$ cat config.mk
export PLATFORM = ihp-sg13g2
export DESIGN_NAME = id_ex_pipe
export DESIGN_NICKNAME = d
export VERILOG_FILES = /design/src/rtl/mips_pkg.sv /design/src/rtl/id_ctrl_decode.sv /design/src/rtl/id_ex_pipe.sv
export SDC_FILE = /design/constraint.sdc
export NUM_CORES = 1
export LEC_CHECK = 0
export ABC_AREA = 1
export BUFFER_PORTS_ARGS = -buffer_cell sg13g2_buf_2
export CAP_MARGIN = 10
export CELL_PAD_IN_SITES_DETAIL_PLACEMENT = 2
export CELL_PAD_IN_SITES_GLOBAL_PLACEMENT = 2
export CORE_MARGIN = 20
export CORE_UTILIZATION = 32
export DETAILED_ROUTE_END_ITERATION = 12
export GPL_TIMING_DRIVEN = 0
export PLACE_DENSITY_LB_ADDON = 0.1
export SLEW_MARGIN = 20
export SYNTH_ARGS = -nofsm -noshare
export SYNTH_HDL_FRONTEND = slang
export SYNTH_SLANG_ARGS = --single-unit
$ cat constraint.sdc
create_clock -name clk -period 6.11 [get_ports clk]
set_input_delay 0.3055 -clock clk [delete_from_list [all_inputs] [get_ports clk]]
set_output_delay 0.3055 -clock clk [all_outputs]
set_load 0.02 [all_outputs]
$ cat src/rtl/mips_pkg.sv
// ============================================================================
//  Module      : mips_pkg
//  Description : Shared opcode/ALU-op constants and the decoded control
//                bundle used by the ID/EX stage of the 5-stage MIPS core.
//  Revision    : 1.0 - initial release
// ============================================================================
`default_nettype none

package mips_pkg;

  // Primary opcodes (instr[31:26])
  localparam logic [5:0] OP_RTYPE = 6'h00;
  localparam logic [5:0] OP_LW    = 6'h23;
  localparam logic [5:0] OP_SW    = 6'h2B;
  localparam logic [5:0] OP_BEQ   = 6'h04;
  localparam logic [5:0] OP_ADDI  = 6'h08;

  // ALU operation classes handed to EX
  localparam logic [1:0] ALU_ADD   = 2'b00;
  localparam logic [1:0] ALU_SUB   = 2'b01;
  localparam logic [1:0] ALU_FUNCT = 2'b10;

  // Which instruction field names the destination register
  typedef enum logic [1:0] {
    DST_NONE = 2'd0,
    DST_RD   = 2'd1,
    DST_RT   = 2'd2
  } dst_sel_t;

  // Decoded control bundle; uses_rt marks instructions that read rt as a
  // source, which matters for load-use detection.
  typedef struct packed {
    logic       regwrite;
    logic       memread;
    logic       memwrite;
    logic       memtoreg;
    logic       alusrc;
    logic       branch;
    logic [1:0] aluop;
    dst_sel_t   dst_sel;
    logic       uses_rt;
  } ctrl_t;

  // All-inactive control bundle
  function automatic ctrl_t ctrl_none();
    ctrl_t c;
    c = '0;
    c.dst_sel = DST_NONE;
    return c;
  endfunction

endpackage

`default_nettype wire

$ cat src/rtl/id_ctrl_decode.sv
// ============================================================================
//  Module      : id_ctrl_decode
//  Description : Combinational opcode decoder producing the control bundle
//                and an illegal-opcode flag for the ID stage.
//  Revision    : 1.0 - initial release
// ============================================================================
`default_nettype none

module id_ctrl_decode
  import mips_pkg::*;
(
  input  logic [5:0] opcode,
  output ctrl_t      ctrl,
  output logic       illegal
);

  // Opcode lookup; unknown opcodes yield an all-zero bundle plus illegal
  always_comb begin
    ctrl    = ctrl_none();
    illegal = 1'b0;
    case (opcode)
      OP_RTYPE: begin
        ctrl.regwrite = 1'b1;
        ctrl.aluop    = ALU_FUNCT;
        ctrl.dst_sel  = DST_RD;
        ctrl.uses_rt  = 1'b1;
      end
      OP_LW: begin
        ctrl.regwrite = 1'b1;
        ctrl.memread  = 1'b1;
        ctrl.memtoreg = 1'b1;
        ctrl.alusrc   = 1'b1;
        ctrl.aluop    = ALU_ADD;
        ctrl.dst_sel  = DST_RT;
      end
      OP_SW: begin
        ctrl.memwrite = 1'b1;
        ctrl.alusrc   = 1'b1;
        ctrl.aluop    = ALU_ADD;
        ctrl.uses_rt  = 1'b1;
      end
      OP_BEQ: begin
        ctrl.branch   = 1'b1;
        ctrl.aluop    = ALU_SUB;
        ctrl.uses_rt  = 1'b1;
      end
      OP_ADDI: begin
        ctrl.regwrite = 1'b1;
        ctrl.alusrc   = 1'b1;
        ctrl.aluop    = ALU_ADD;
        ctrl.dst_sel  = DST_RT;
      end
      default: illegal = 1'b1;
    endcase
  end

endmodule

`default_nettype wire

$ cat src/rtl/id_ex_pipe.sv
// ============================================================================
//  Module      : id_ex_pipe
//  Description : ID/EX pipeline stage: decode, WB->ID operand bypass,
//                load-use stall detection and the EX-stage register.
//  Revision    : 1.0 - initial release
// ============================================================================
`default_nettype none

module id_ex_pipe
  import mips_pkg::*;
#(
  parameter int DATA_W = 32,
  parameter int REG_AW = 5
) (
  input  logic              clk,
  input  logic              reset,
  input  logic              id_valid,
  input  logic [31:0]       id_instr,
  input  logic [DATA_W-1:0] id_pc4,
  input  logic [DATA_W-1:0] A,
  input  logic [DATA_W-1:0] B,
  input  logic              wb_regwrite,
  input  logic [REG_AW-1:0] wb_rd,
  input  logic [DATA_W-1:0] wb_data,
  input  logic              ex_flush,
  output logic              stall,
  output logic              ex_valid,
  output logic [DATA_W-1:0] ex_a,
  output logic [DATA_W-1:0] ex_b,
  output logic [DATA_W-1:0] ex_imm,
  output logic [REG_AW-1:0] ex_rs,
  output logic [REG_AW-1:0] ex_rt,
  output logic [REG_AW-1:0] ex_dst,
  output logic [DATA_W-1:0] ex_pc4,
  output logic              ex_regwrite,
  output logic              ex_memread,
  output logic              ex_memwrite,
  output logic              ex_memtoreg,
  output logic              ex_alusrc,
  output logic              ex_branch,
  output logic [1:0]        ex_aluop,
  output logic              ex_illegal
);

  logic [REG_AW-1:0] rs;
  logic [REG_AW-1:0] rt;
  logic [REG_AW-1:0] rd;
  logic [REG_AW-1:0] dst;
  logic [DATA_W-1:0] imm;
  logic [DATA_W-1:0] a_byp;
  logic [DATA_W-1:0] b_byp;
  ctrl_t             ctrl;
  logic              illegal;
  logic              bubble;

  assign rs  = id_instr[25:21];
  assign rt  = id_instr[20:16];
  assign rd  = id_instr[15:11];
  assign imm = {{(DATA_W-16){id_instr[15]}}, id_instr[15:0]};

  id_ctrl_decode u_decode (
    .opcode  (id_instr[31:26]),
    .ctrl    (ctrl),
    .illegal (illegal)
  );

  // Destination register selection
  always_comb begin
    case (ctrl.dst_sel)
      DST_RD:  dst = rd;
      DST_RT:  dst = rt;
      default: dst = '0;
    endcase
  end

  // Register file does not return data being written this cycle, so a
  // same-cycle WB write to a source register is bypassed here.
  always_comb begin
    a_byp = A;
    b_byp = B;
    if (wb_regwrite && (wb_rd != '0) && (wb_rd == rs)) a_byp = wb_data;
    if (wb_regwrite && (wb_rd != '0) && (wb_rd == rt)) b_byp = wb_data;
  end

  // Load-use hazard: the load in EX feeds a source of the ID instruction.
  // A flush squashes ID, so it never stalls.
  always_comb begin
    stall = id_valid && ex_valid && ex_memread && (ex_dst != '0) &&
            ((ex_dst == rs) || ((ex_dst == rt) && ctrl.uses_rt)) &&
            !ex_flush;
  end

  // Flush, stall, empty ID and illegal opcodes all insert a bubble
  assign bubble = ex_flush || stall || !id_valid || illegal;

  // EX-stage pipeline register
  always_ff @(posedge clk or posedge reset) begin
    if (reset) begin
      ex_valid    <= 1'b0;
      ex_a        <= '0;
      ex_b        <= '0;
      ex_imm      <= '0;
      ex_rs       <= '0;
      ex_rt       <= '0;
      ex_dst      <= '0;
      ex_pc4      <= '0;
      ex_regwrite <= 1'b0;
      ex_memread  <= 1'b0;
      ex_memwrite <= 1'b0;
      ex_memtoreg <= 1'b0;
      ex_alusrc   <= 1'b0;
      ex_branch   <= 1'b0;
      ex_aluop    <= 2'b00;
      ex_illegal  <= 1'b0;
    end else if (bubble) begin
      ex_valid    <= 1'b0;
      ex_a        <= '0;
      ex_b        <= '0;
      ex_imm      <= '0;
      ex_rs       <= '0;
      ex_rt       <= '0;
      ex_dst      <= '0;
      ex_pc4      <= '0;
      ex_regwrite <= 1'b0;
      ex_memread  <= 1'b0;
      ex_memwrite <= 1'b0;
      ex_memtoreg <= 1'b0;
      ex_alusrc   <= 1'b0;
      ex_branch   <= 1'b0;
      ex_aluop    <= 2'b00;
      ex_illegal  <= id_valid && illegal && !ex_flush && !stall;
    end else begin
      ex_valid    <= 1'b1;
      ex_a        <= a_byp;
      ex_b        <= b_byp;
      ex_imm      <= imm;
      ex_rs       <= rs;
      ex_rt       <= rt;
      ex_dst      <= dst;
      ex_pc4      <= id_pc4;
      ex_regwrite <= ctrl.regwrite && (dst != '0);
      ex_memread  <= ctrl.memread;
      ex_memwrite <= ctrl.memwrite;
      ex_memtoreg <= ctrl.memtoreg;
      ex_alusrc   <= ctrl.alusrc;
      ex_branch   <= ctrl.branch;
      ex_aluop    <= ctrl.aluop;
      ex_illegal  <= 1'b0;
    end
  end

endmodule

`default_nettype wire

Yosys cells after proc, flatten, opt, wreduce, memory -nomap -nowiden. Cells that the tools add are included.

Mux-type cells: 27. Reduce and logical (&&, ||, !) cells: 29. Equal/unequal tests: 10.

Operator list (number): $mux 32 (6); $eq 5x5->1 (4); $mux 5 (3); $reduce_bool 5->1 (3); $mux 1 (14); $logic_and 1x1->1 (13); $eq 6x6->1 const B (2); $pmux 5 s2 (1); $reduce_or 3->1 (3); $pmux 2 s2 (2); $eq 6x3->1 const B (1); $eq 6x4->1 const B (1); $logic_not 6->1 (1); $reduce_or 5->1 (1); $logic_or 1x1->1 (4); $logic_not 1->1 (3); $eq 2x1->1 const B (1); $eq 2x2->1 const B (1); $mux 2 (1); $reduce_or 2->1 (1).

Output and inout port bits: 154. Bits in registers: 152. Input bits: 170.

Longest topological paths before layout. Gate-level depths: netlist of run 1.

Depth in word-level cells: 11. Gate-level depth with buffers: 13. Mapped depth without buffers: 11.

Cells and area by module. A second synthesis of run 1 with hierarchy kept.

Cells, all modules: 627. Area, all modules: 10846.3 µm².

Modules (own cells, without submodules): id_ex_pipe (area an instance 10635.9 µm², cells each 601, times used 1); id_ctrl_decode (area an instance 210.5 µm², cells each 26, times used 1).

Worst setup path after synthesis of run 1. OpenSTA, ideal clock, no wires.

Path type: in2reg. Start point: in id_instr[30]. End point: reg ex_dst[4]. Data required time: 5.988 ns. Slack: 4.933 ns. Arrival time: 1.055 ns. Stages on the path: 13. Buffers on the path: 3. Cells stage by stage: inv_2 -> nand2_2 -> nor2_2 -> nand2_2 -> nand2_1 -> nand3_1 -> nand2_1 -> nand2_2 -> nand3_1 -> buf_8 -> buf_16 -> buf_16 -> nor2_2.

Cells in the longest elaborated chain, start to end: 11. Elaborated cells on any way between the ends: 22. Those cells by class: 6 x eq/ne; 5 x mux; 11 x reduce/logical.

Ends and longest elaborated chain: from (decl) (RTL line id_ex_pipe.sv:18) `input logic [31:0] id_instr,`; $eq 6x6->1 (tied with other cells) (RTL line id_ctrl_decode.sv:21) `case (opcode)`; $reduce_or 3->1 (no line); $mux 1 (RTL line id_ctrl_decode.sv:21); $logic_and 1x1->1 (RTL line id_ex_pipe.sv:89) `((ex_dst == rs) || ((ex_dst == rt) && ctrl.uses_rt)) &&`; $logic_or 1x1->1 (RTL line id_ex_pipe.sv:89); $logic_and 1x1->1 (RTL line id_ex_pipe.sv:88) `stall = id_valid && ex_valid && ex_memread && (ex_dst != '0) &&`; $logic_and 1x1->1 (RTL line id_ex_pipe.sv:89); $logic_or 1x1->1 (3 in series) (RTL line id_ex_pipe.sv:94) `assign bubble = ex_flush || stall || !id_valid || illegal;`; $mux 5 (*) (RTL line id_ex_pipe.sv:115) `end else if (bubble) begin`; to (signal assigned) (RTL line id_ex_pipe.sv:139) `ex_dst <= dst;`; to (decl) (RTL line id_ex_pipe.sv:33) `output logic [REG_AW-1:0] ex_dst,`.

Mark *: on every way between the ends. The rest lies on a longest branch, timed or not.

Final worst setup path of run 1.
Start point: reg ex_dst[3]. End point: reg ex_a[24].

Cells in the longest elaborated chain, start to end: 9. Elaborated cells on any way between the ends: 12. Those cells by class: 2 x eq/ne; 1 x mux; 9 x reduce/logical.

Ends and longest elaborated chain: $eq 5x5->1 (RTL line id_ex_pipe.sv:89); $logic_and 1x1->1 (RTL line id_ex_pipe.sv:89); $logic_or 1x1->1 (RTL line id_ex_pipe.sv:89); $logic_and 1x1->1 (*) (RTL line id_ex_pipe.sv:88); $logic_and 1x1->1 (*) (RTL line id_ex_pipe.sv:89); $logic_or 1x1->1 (*) (3 in series) (RTL line id_ex_pipe.sv:94); $mux 32 (*) (RTL line id_ex_pipe.sv:115); to (signal assigned) (RTL line id_ex_pipe.sv:134) `ex_a <= a_byp;`; to (decl) (RTL line id_ex_pipe.sv:28) `output logic [DATA_W-1:0] ex_a,`.

Marked as above.

==> results of run 1 <==
-- cells in the mapped netlist, types with 2 or more instances --
| library cell | instances |
|---|---|
| nand2_1 | 17 |
| dfrbpq_1 | 135 |
| buf_16 | 11 |
| nor2b_1 | 23 |
| xnor2_1 | 11 |
| buf_2 | 3 |
| nor3_1 | 2 |
| nor2_2 | 74 |
| nand3b_1 | 3 |
| nor2_1 | 79 |
| nand3_1 | 7 |
| nand2_2 | 6 |
| nor2b_2 | 39 |
| a21oi_1 | 66 |
| buf_8 | 3 |
| xor2_1 | 6 |
| buf_1 | 30 |
| inv_1 | 44 |
| o21ai_1 | 5 |
| inv_2 | 4 |
-- routing by layer --
layer / track usage / routed length (um) / up-vias
Metal1: - / - / 2721
Metal2: 0.225 / 19000 / 2403
Metal3: 0.150 / 16200 / 40
Metal4: 0.00516 / 629 / 0
Metal5: 0 / 0 / -
-- how the worst max path moves through the flow --
stage / startpoint / end / slack, ns / cells after the start
final: ex_dst[3] / ex_a[24] / 3.92 / 13
after global routing: ex_dst[3] / ex_pc4[29] / 3.74 / 13
after CTS: ex_dst[3] / ex_a[24] / 3.88 / 13
after detailed placement: id_instr[30] / ex_a[24] / 3.72 / 16
after global placement: reset / ex_a[26] / 2.33 / 2
after floorplan: reset / ex_a[0] / 3.29 / 1
-- flip-flops by register name, summed over array words and instances (netlist names) --
| register | flops |
|---|---|
| ex_memwrite | 1 |
| ex_rs | 5 |
| ex_dst | 5 |
| ex_memtoreg | 1 |
| ex_valid | 1 |
| ex_alusrc | 1 |
| ex_rt | 5 |
| ex_branch | 1 |
| ex_imm | 16 |
| ex_b | 32 |
| ex_a | 32 |
| ex_regwrite | 1 |
| ex_pc4 | 32 |
| ex_illegal | 1 |
| ex_aluop | 1 |
-- power by group through the flow --
stage	Sequential [mW]	Clock, mW	Combinational (mW)
5_1_grt	1.21	1.17	0.136
2_1_floorplan	1.23	0	0.0549
3_5_place_dp	1.22	0	0.125
6_report	1.21	1.11	0.125
3_3_place_gp	1.23	0	0.114
4_1_cts	1.21	1.13	0.126
-- logic make-up (layout without fill, tap and decap cells) --
| logic type | Yosys count | count (layout) | share of synthesized area |
|---|---|---|---|
| compound gates | 72 | 72 | 0.0594 |
| xor+xnor | 17 | 17 | 0.0224 |
| buf+inv | 96 | 529 | 0.0992 |
| flops | 135 | 135 | 0.600 |
| simple gates | 252 | 252 | 0.219 |
-- area by class of cell --
class / count / area (um^2) / share of cell area
buffer: 47 / 815 / 0.0513
clock buffer: 49 / 1500 / 0.0947
inverter: 49 / 279 / 0.0176
sequential: 135 / 6610 / 0.416
multi-input combinational: 341 / 3320 / 0.209
clock inverter: 7 / 38.1 / 0.00240
timing repair buffer: 377 / 3320 / 0.209
-- metrics by stage --
step           std cells  setup WS [ns]
2_1_floorplan        572           3.29
3_3_place_gp         895           2.33
3_5_place_dp         949           3.72
4_1_cts             1005           3.88
5_1_grt             1005           3.74
6_report            1005           3.92
==> reports/results.ini, run 1 <==
[power_and_ir_drop]
peakVddDrop_mv = 2.20
p_int_mw = 2.05
pwr-share-seq = 0.494
swShare = 0.161
power.total_mw = 2.44
clkPwrFrac = 0.455
power_density_nw_per_um2 = 154
combPwrFrac = 0.051
cellLeakagePower_nw = 1210
switchingPower_uw = 394

[final_layout]
drive_gt1_frac = 0.510
stdcell_area_um2 = 15900
area_delta_synth_final_pct = 44.1
layout.nets = 1170
final_common_cell = buf_2
layout_common_cells = buf_2 (326), dfrbpq_1 (135), buf_1 (84), nor2_1 (79), nor2_2 (74)
n_antenna_cell = 0
postLayoutCoreUtil = 0.473
fillers = 2155

[worst_setup_path]
worstSetupPathType = flop to flop
critPathSlowestCell = buf_1
r2r-end = ex_a[24]
cp-start-kind = flop
max_stage_delay_ns = 0.54
timing.rr.start = ex_dst[3]
endpoint_kind = flop
path_buf_inv = 5
crit_fanout = 8
rr_worst_depth = 13
cp_top_family = buffers and inverters
cp_cell_sequence = xnor2_1, nand2_1, nor2_1, nand3_1, nand2_1, nand2_2, nand3_1, buf_8, buf_16, buf_1, buf_16, buf_1, nor2_2
r2r_setup_slack_ns = 3.92
crit_required_ns = 6.35
arrival_ns = 2.43

[die]
initial_core_util = 0.328
rows = 48
dieWidth_um = 226
io-pin-count = 324
dieArea_um2 = 50900
taps = 0
core-area_um2 = 33600
dieHeight_um = 226

[min_path]
min_from = id_instr[7]
hold_class = primary input to flop
min_path_cells = 2
hold-path-endpoint = ex_imm[7]

[sta]
slew_headroom = 0.713
timing.hold.ws_ns = 0.0859
rsz0062_at_grt = no
period_minus_slack_ns = 2.19
tns_ns = 0
worstMarginPinSlew_ns = 0.719
period_share = 0.358
final-hold-violation-count = 0
maxSlewViolCount = 0
finClkSkew_ns = 0.00705
max_freq_ghz = 0.457
setup_viol = 0
drv_fanout = 1

[routing]
wl_per_cell_um = 35.7
vias_per_cell = 5.14
routed_wl_mm = 35.8
antenna_left = 0
drc = 0
num_vias = 5164
drtPass1Iterations = 4
drtIter0Drc = 175

[synth]
synth_ff_type = dfrbpq_1
syn_avg_cell_area_um2 = 19.3
synth_area_um2 = 11000
synth.area.top_cells = dfrbpq_1 (60%), nor2_2 (7.3%), a21oi_1 (5.4%)
yosysTopAreaCellShare = 0.600
syn_inst = 572
ys_ff_latch = 135
yosys_warnings = 1
synth_area_leader_cell = dfrbpq_1
ys_types = 24
ys_seq_area_frac = 0.600
syn-num-nets = 742

[place]
placed_area_um2 = 14300
io_buffers = 323
dpl.hpwl_mm = 29.8
place_congestion = 0.615

[grt]
grt_pass1_wl_mm = 50.9
antenna_found_initial = 0
grt_max_degree = 17
grt_pass1_vias = 5978
grtUsageTotal = 0.0928
grt-ovfl-total = 0

[clock_network]
cts_max_level = 5
cts_hold_buf = 0
cts.repair_timing.setup_buffer_count = 0
cts_tree = done
root_buffer = buf_8
insertion_delay_ns = 0.37
cts-resized-gates = 0
clkTransAtPathRegs_ns = 0.03
cts-buffers-inserted = 49
clockBufferDepth = 3
cts.sinks = 135

[run_status]
violations = fanout limit
outcome = complete, but fails checks

[flow_run]
cap_violations = 0

(Power assumes the default switching activity.)
==> run 2, diff against run 1 <==
--- a/config.mk
+++ b/config.mk
@@ -11,7 +11,7 @@
 export CELL_PAD_IN_SITES_DETAIL_PLACEMENT = 2
 export CELL_PAD_IN_SITES_GLOBAL_PLACEMENT = 2
 export CORE_MARGIN = 20
-export CORE_UTILIZATION = 32
+export CORE_UTILIZATION = 30
 export DETAILED_ROUTE_END_ITERATION = 12
 export GPL_TIMING_DRIVEN = 0
 export PLACE_DENSITY_LB_ADDON = 0.1
==> constraint.sdc (replaced) <==
create_clock -name clk -period 2.3 [get_ports clk]
set_input_delay 0.115 -clock clk [delete_from_list [all_inputs] [get_ports clk]]
set_output_delay 0.115 -clock clk [all_outputs]
set_load 0.02 [all_outputs]
==> run 2 against run 1 <==
Net effect:
- the run still ends with fanout limit unresolved
- final cell count up 14%
- non-clock buffer count up 138
- clock power rose to 2.7 times the previous value
- first-iteration DRC count up 40%
- sequential power rose to 2.7 times the previous value
- count of clock-buffer cells in the layout unchanged
- via count up 12%
- flip-flop and latch count unchanged
- clock skew down 0.00099 ns
- register-to-register slack worse by 3.5 ns
- hold slack worse by 0.070 ns
- critical path type is now primary input to flop
- highest routed layer is now Metal5
==> reports/results.ini, run 2 (synthesized netlist as in run 1, its figures left out) <==
[routing]
num_vias = 5804
antenna_left = 0
routed_wl_mm = 40.7
drtIter0Drc = 245
vias_per_cell = 5.08
wl_per_cell_um = 35.6
drc = 0
drtPass1Iterations = 4

[die]
dieHeight_um = 232
initial_core_util = 0.305
dieWidth_um = 232
dieArea_um2 = 53700
rows = 50
io-pin-count = 324
taps = 0
core-area_um2 = 36200

[final_layout]
final_common_cell = buf_2
drive_gt1_frac = 0.451
reg.largest.list = ex_a (32), ex_b (32), ex_pc4 (32)
area_delta_synth_final_pct = 64.6
n_antenna_cell = 0
postLayoutCoreUtil = 0.501
layout_common_cells = buf_2 (327), dlygate4sd3_1 (138), dfrbpq_1 (135), buf_1 (83), nor2_1 (79)
layout.nets = 1308
fillers = 2233

[clock_network]
cts_tree = done
clkTransAtPathRegs_ns = 0.03
cts.sinks = 135
clockBufferDepth = 3
cts-buffers-inserted = 49
cts_max_level = 5
insertion_delay_ns = 0.37
root_buffer = buf_8
cts.repair_timing.setup_buffer_count = 0

[min_path]
hold_class = primary input to flop

[worst_setup_path]
critPathLaunch = id_instr[17]
timing.rr.start = ex_dst[4]
r2r-end = ex_a[19]
crit_required_ns = 2.54
endpoint_kind = flop
crit_fanout = 8
endpoint = ex_b[18]
cp-start-kind = primary input
arrival_ns = 2.20
rr_worst_depth = 13
r2r_setup_slack_ns = 0.44
worstSetupPathType = primary input to flop

[grt]
antenna_found_initial = 0
grtUsageTotal = 0.100
grt_pass1_wl_mm = 59.0
grt-ovfl-total = 0
grt_pass1_vias = 6716
grt_max_degree = 17

[power_and_ir_drop]
switchingPower_mw = 1.11
pwr-share-seq = 0.480
power_density_nw_per_um2 = 368
peakVddDrop_mv = 14.6
swShare = 0.167
p_int_mw = 5.57
clkPwrFrac = 0.446
combPwrFrac = 0.074
cellLeakagePower_nw = 1280

[sta]
rsz0062_at_grt = no
period_minus_slack_ns = 1.96
maxSlewViolCount = 0
finClkSkew_ns = 0.00606
tns_ns = 0
setup_viol = 0
max_freq_ghz = 0.509
period_share = 0.854
worstMarginPinSlew_ns = 0.335
drv_fanout = 1
final-hold-violation-count = 0
timing.hold.ws_ns = 0.0162
slew_headroom = 0.867

[place]
dpl.hpwl_mm = 29.7
io_buffers = 323
place_congestion = 0.612

[flow_run]
cap_violations = 0

[run_status]
outcome = complete, but fails checks
violations = fanout limit

[run 2: final cells by class]
class / count / area, um^2 / share of cell area
buffer: 47 / 815 / 0.0449
clock buffer: 49 / 1500 / 0.0829
clock inverter: 7 / 38.1 / 0.00210
inverter: 49 / 281 / 0.0155
multi-input combinational: 341 / 3320 / 0.183
sequential: 135 / 6610 / 0.364
timing repair buffer: 515 / 5580 / 0.307
[run 2: what timing repair did]
item                                    in CTS  in global routing
hold buffers                               137                  1
resized for setup                            0                  1
endpoints found under the setup margin       0                 36
hold endpoints to repair                   126                  1
[run 2: critical path, cell delays in order]
cell and delay, ns:
dlygate4sd3_1 0.37, buf_2 0.13, xnor2_1 0.11, nor2b_1 0.12, nand3b_1 0.09, buf_2 0.10
buf_1 0.16, buf_1 0.16, buf_1 0.20, nor2_1 0.12, a21oi_1 0.06, dlygate4sd3_1 0.41
nor2_2 0.05
[run 2: how the worst min path moves through the flow]
| stage | start | to | slack [ns] | depth (start not counted) |
|---|---|---|---|---|
| 6_report | wb_data[12] | ex_a[12] | 0.02 | 5 |
| 3_5_place_dp | id_instr[5] | ex_imm[5] | 0.27 | 2 |
| 4_1_cts | wb_data[14] | ex_b[14] | 0.0002 | 5 |
| 3_3_place_gp | id_instr[2] | ex_imm[2] | 0.27 | 2 |
| 2_1_floorplan | id_instr[0] | ex_imm[0] | 0.20 | 1 |
| 5_1_grt | wb_data[12] | ex_a[12] | 0.003 | 5 |
[run 2: layer usage]
metal / track usage / wire length (um) / vias up
Metal1: - / - / 3001
Metal2: 0.259 / 23100 / 2767
Metal3: 0.153 / 17300 / 34
Metal4: 0 / 249 / 2
Metal5: 0 / 64 / -
[run 2: through the flow]
step	total power, mW	std cells	cell area, um^2	setup slack, ns
2_1_floorplan	3.40	572	11000	0.798
3_3_place_gp	3.55	895	14000	0.217
3_5_place_dp	3.57	949	14300	0.115
4_1_cts	6.69	1142	18100	0.0852
5_1_grt	6.88	1143	18100	0.176
6_report	6.68	1143	18100	0.336
[run 2: power groups by stage]
stage	Clock, mW	Sequential [mW]	Combinational (mW)
2_1_floorplan	0	3.25	0.146
3_3_place_gp	0	3.24	0.304
3_5_place_dp	0	3.23	0.332
4_1_cts	3.00	3.21	0.485
5_1_grt	3.14	3.21	0.528
6_report	2.98	3.21	0.493
==> run 3, diff against run 2 <==
--- a/config.mk
+++ b/config.mk
@@ -15,6 +15,7 @@
 export DETAILED_ROUTE_END_ITERATION = 12
 export GPL_TIMING_DRIVEN = 0
 export PLACE_DENSITY_LB_ADDON = 0.1
+export RECOVER_POWER = 25
 export SLEW_MARGIN = 20
 export SYNTH_ARGS = -nofsm -noshare
 export SYNTH_HDL_FRONTEND = slang
==> run 3 against run 2 <==
Net effect:
- the run still ends with fanout limit unresolved
- sequential power hardly changed
- register-to-register slack hardly changed
- maximum frequency is 1.3% higher
- sequential share of layout area is 0.17 points higher
- first-iteration DRC count is 5.7% higher
- final cell count stayed put
- count of clock-buffer cells in the layout stayed put
- largest cell class unchanged
==> reports/results.ini, run 3 (synthesized netlist as in run 1, its figures left out) <==
[final_layout]
layout.nets = 1308
drive_gt1_frac = 0.410
final_common_cell = buf_2
fillers = 2246
layout_common_cells = buf_2 (282), dlygate4sd3_1 (138), dfrbpq_1 (135), buf_1 (128), nor2_1 (79)
reg.largest.list = ex_a (32), ex_b (32), ex_pc4 (32)
n_antenna_cell = 0
area_delta_synth_final_pct = 63.8

[clock_network]
clockBufferDepth = 3
cts_max_level = 5
cts.sinks = 135
clkTransAtPathRegs_ns = 0.03
insertion_delay_ns = 0.37
root_buffer = buf_8
cts-buffers-inserted = 49
cts_tree = done
cts.repair_timing.setup_buffer_count = 0

[sta]
maxSlewViolCount = 0
rsz0062_at_grt = no
setup_viol = 0
max_freq_ghz = 0.516
slew_headroom = 0.866
worstMarginPinSlew_ns = 0.335
tns_ns = 0
finClkSkew_ns = 0.00653
period_share = 0.843
final-hold-violation-count = 0
period_minus_slack_ns = 1.94
drv_fanout = 1

[routing]
vias_per_cell = 5.09
num_vias = 5821
wl_metal2_mm = 23.0
drc = 0
routed_wl_mm = 40.7
wl_per_cell_um = 35.6
drtPass1Iterations = 4
dr_wl_metal3_mm = 17.3
drtIter0Drc = 259
route.metal4.wl_um = 239
antenna_left = 0

[worst_setup_path]
crit_top_cell = buf_1
arrival_ns = 2.18
max_stage_delay_ns = 0.41
worstSetupPathType = primary input to flop
crit_required_ns = 2.54
crit_fanout = 8
path_buf_inv = 7
cp_cell_sequence = dlygate4sd3_1, buf_2, xnor2_1, nor2b_1, nand3b_1, buf_2, buf_1, buf_1, buf_1, nor2_1, a21oi_1, dlygate4sd3_1, nor2_2
cp_top_family = buffers and inverters
endpoint_kind = flop
critPathSlowestCell = dlygate4sd3_1
cp-start-kind = primary input

[power_and_ir_drop]
cellLeakagePower_nw = 1280
power_density_nw_per_um2 = 370
power.total_mw = 6.68
peakVddDrop_mv = 14.7

[die]
dieWidth_um = 232
rows = 50
taps = 0
core-area_um2 = 36200
dieArea_um2 = 53700
io-pin-count = 324
dieHeight_um = 232
initial_core_util = 0.305

[place]
io_buffers = 323
dpl.hpwl_mm = 29.7
place_congestion = 0.612

[grt]
grtUsageTotal = 0.100
grt_pass1_vias = 6716
antenna_found_initial = 0
grt_pass1_wl_mm = 59.0
grt-ovfl-total = 0
grt_max_degree = 17

[flow_run]
cap_violations = 0

[min_path]
hold_class = primary input to flop

[run_status]
violations = fanout limit
outcome = complete, but fails checks

[run 3: cell count changes in the layout (fill, tap and decap cells not counted)]
cell / change
buf_1: +45
inv_1: +1
inv_2: -1
buf_2: -45
[run 3: repair_timing]
item / in CTS / in global routing
gates resized for setup: 0 / 1
setup endpoints to repair: 0 / 36
hold buffers: 137 / 1
endpoints found under the hold margin: 126 / 1
[run 3: report_power, final]
| part | total [mW] | internal [mW] | switching, mW |
|---|---|---|---|
| Clock | 2.98 | 2.07 | 0.911 |
| Combinational | 0.490 | 0.292 | 0.199 |
| Sequential | 3.21 | 3.20 | 0.00344 |
| Total | 6.68 | 5.56 | 1.11 |
[run 3: path summary, 6_finish.rpt]
check	start	endpoint	slack (ns)	cells after the start
worst max-delay path	id_instr[17]	ex_b[18]	0.36	13
worst min register to register	ex_valid	ex_alusrc	0.64	6
worst min-delay path	wb_data[12]	ex_b[12]	0.02	5
max in group asynchronous	reset	ex_pc4[6]	1.14	7
min in group asynchronous	reset	ex_b[31]	0.21	3
worst max register to register	ex_dst[4]	ex_a[19]	0.43	13
[run 3: tightest hold or removal path, cell delays in order]
cell and delay [ns]:
buf_2 0.06, inv_1 0.04, nor2_1 0.04, a21oi_1 0.06, nor2_2 0.04
[run 3: through the flow]
step | cell area [um^2] | cells | worst slack [ns] | util | hold slack (ns)
after detailed placement | 14300 | 949 | 0.115 | 0.396 | 0.272
after floorplan | 11000 | 572 | 0.798 | - | 0.204
after global placement | 14000 | 895 | 0.217 | 0.386 | 0.268
after CTS | 18100 | 1142 | 0.0852 | 0.501 | 0.000166
final | 18100 | 1143 | 0.361 | 0.499 | 0.0159
after global routing | 18100 | 1143 | 0.176 | 0.499 | 0.00331
[run 3: metal layers]
| metal | up-vias | share of wire | GRT usage |
|---|---|---|---|
| Metal4 | 2 | 0.0059 | 0 |
| Metal2 | 2781 | 0.57 | 0.259 |
| Metal5 | - | 0.0016 | 0 |
| Metal3 | 35 | 0.43 | 0.153 |
| Metal1 | 3003 | - | - |
[run 3: layout make-up]
class,count,area (um^2),area share
clock buffer,49,1500,0.0833
multi-input combinational,341,3320,0.184
sequential,135,6610,0.366
timing repair buffer,515,5500,0.304
inverter,49,279,0.0155
buffer,47,815,0.0451
clock inverter,7,38.1,0.00211
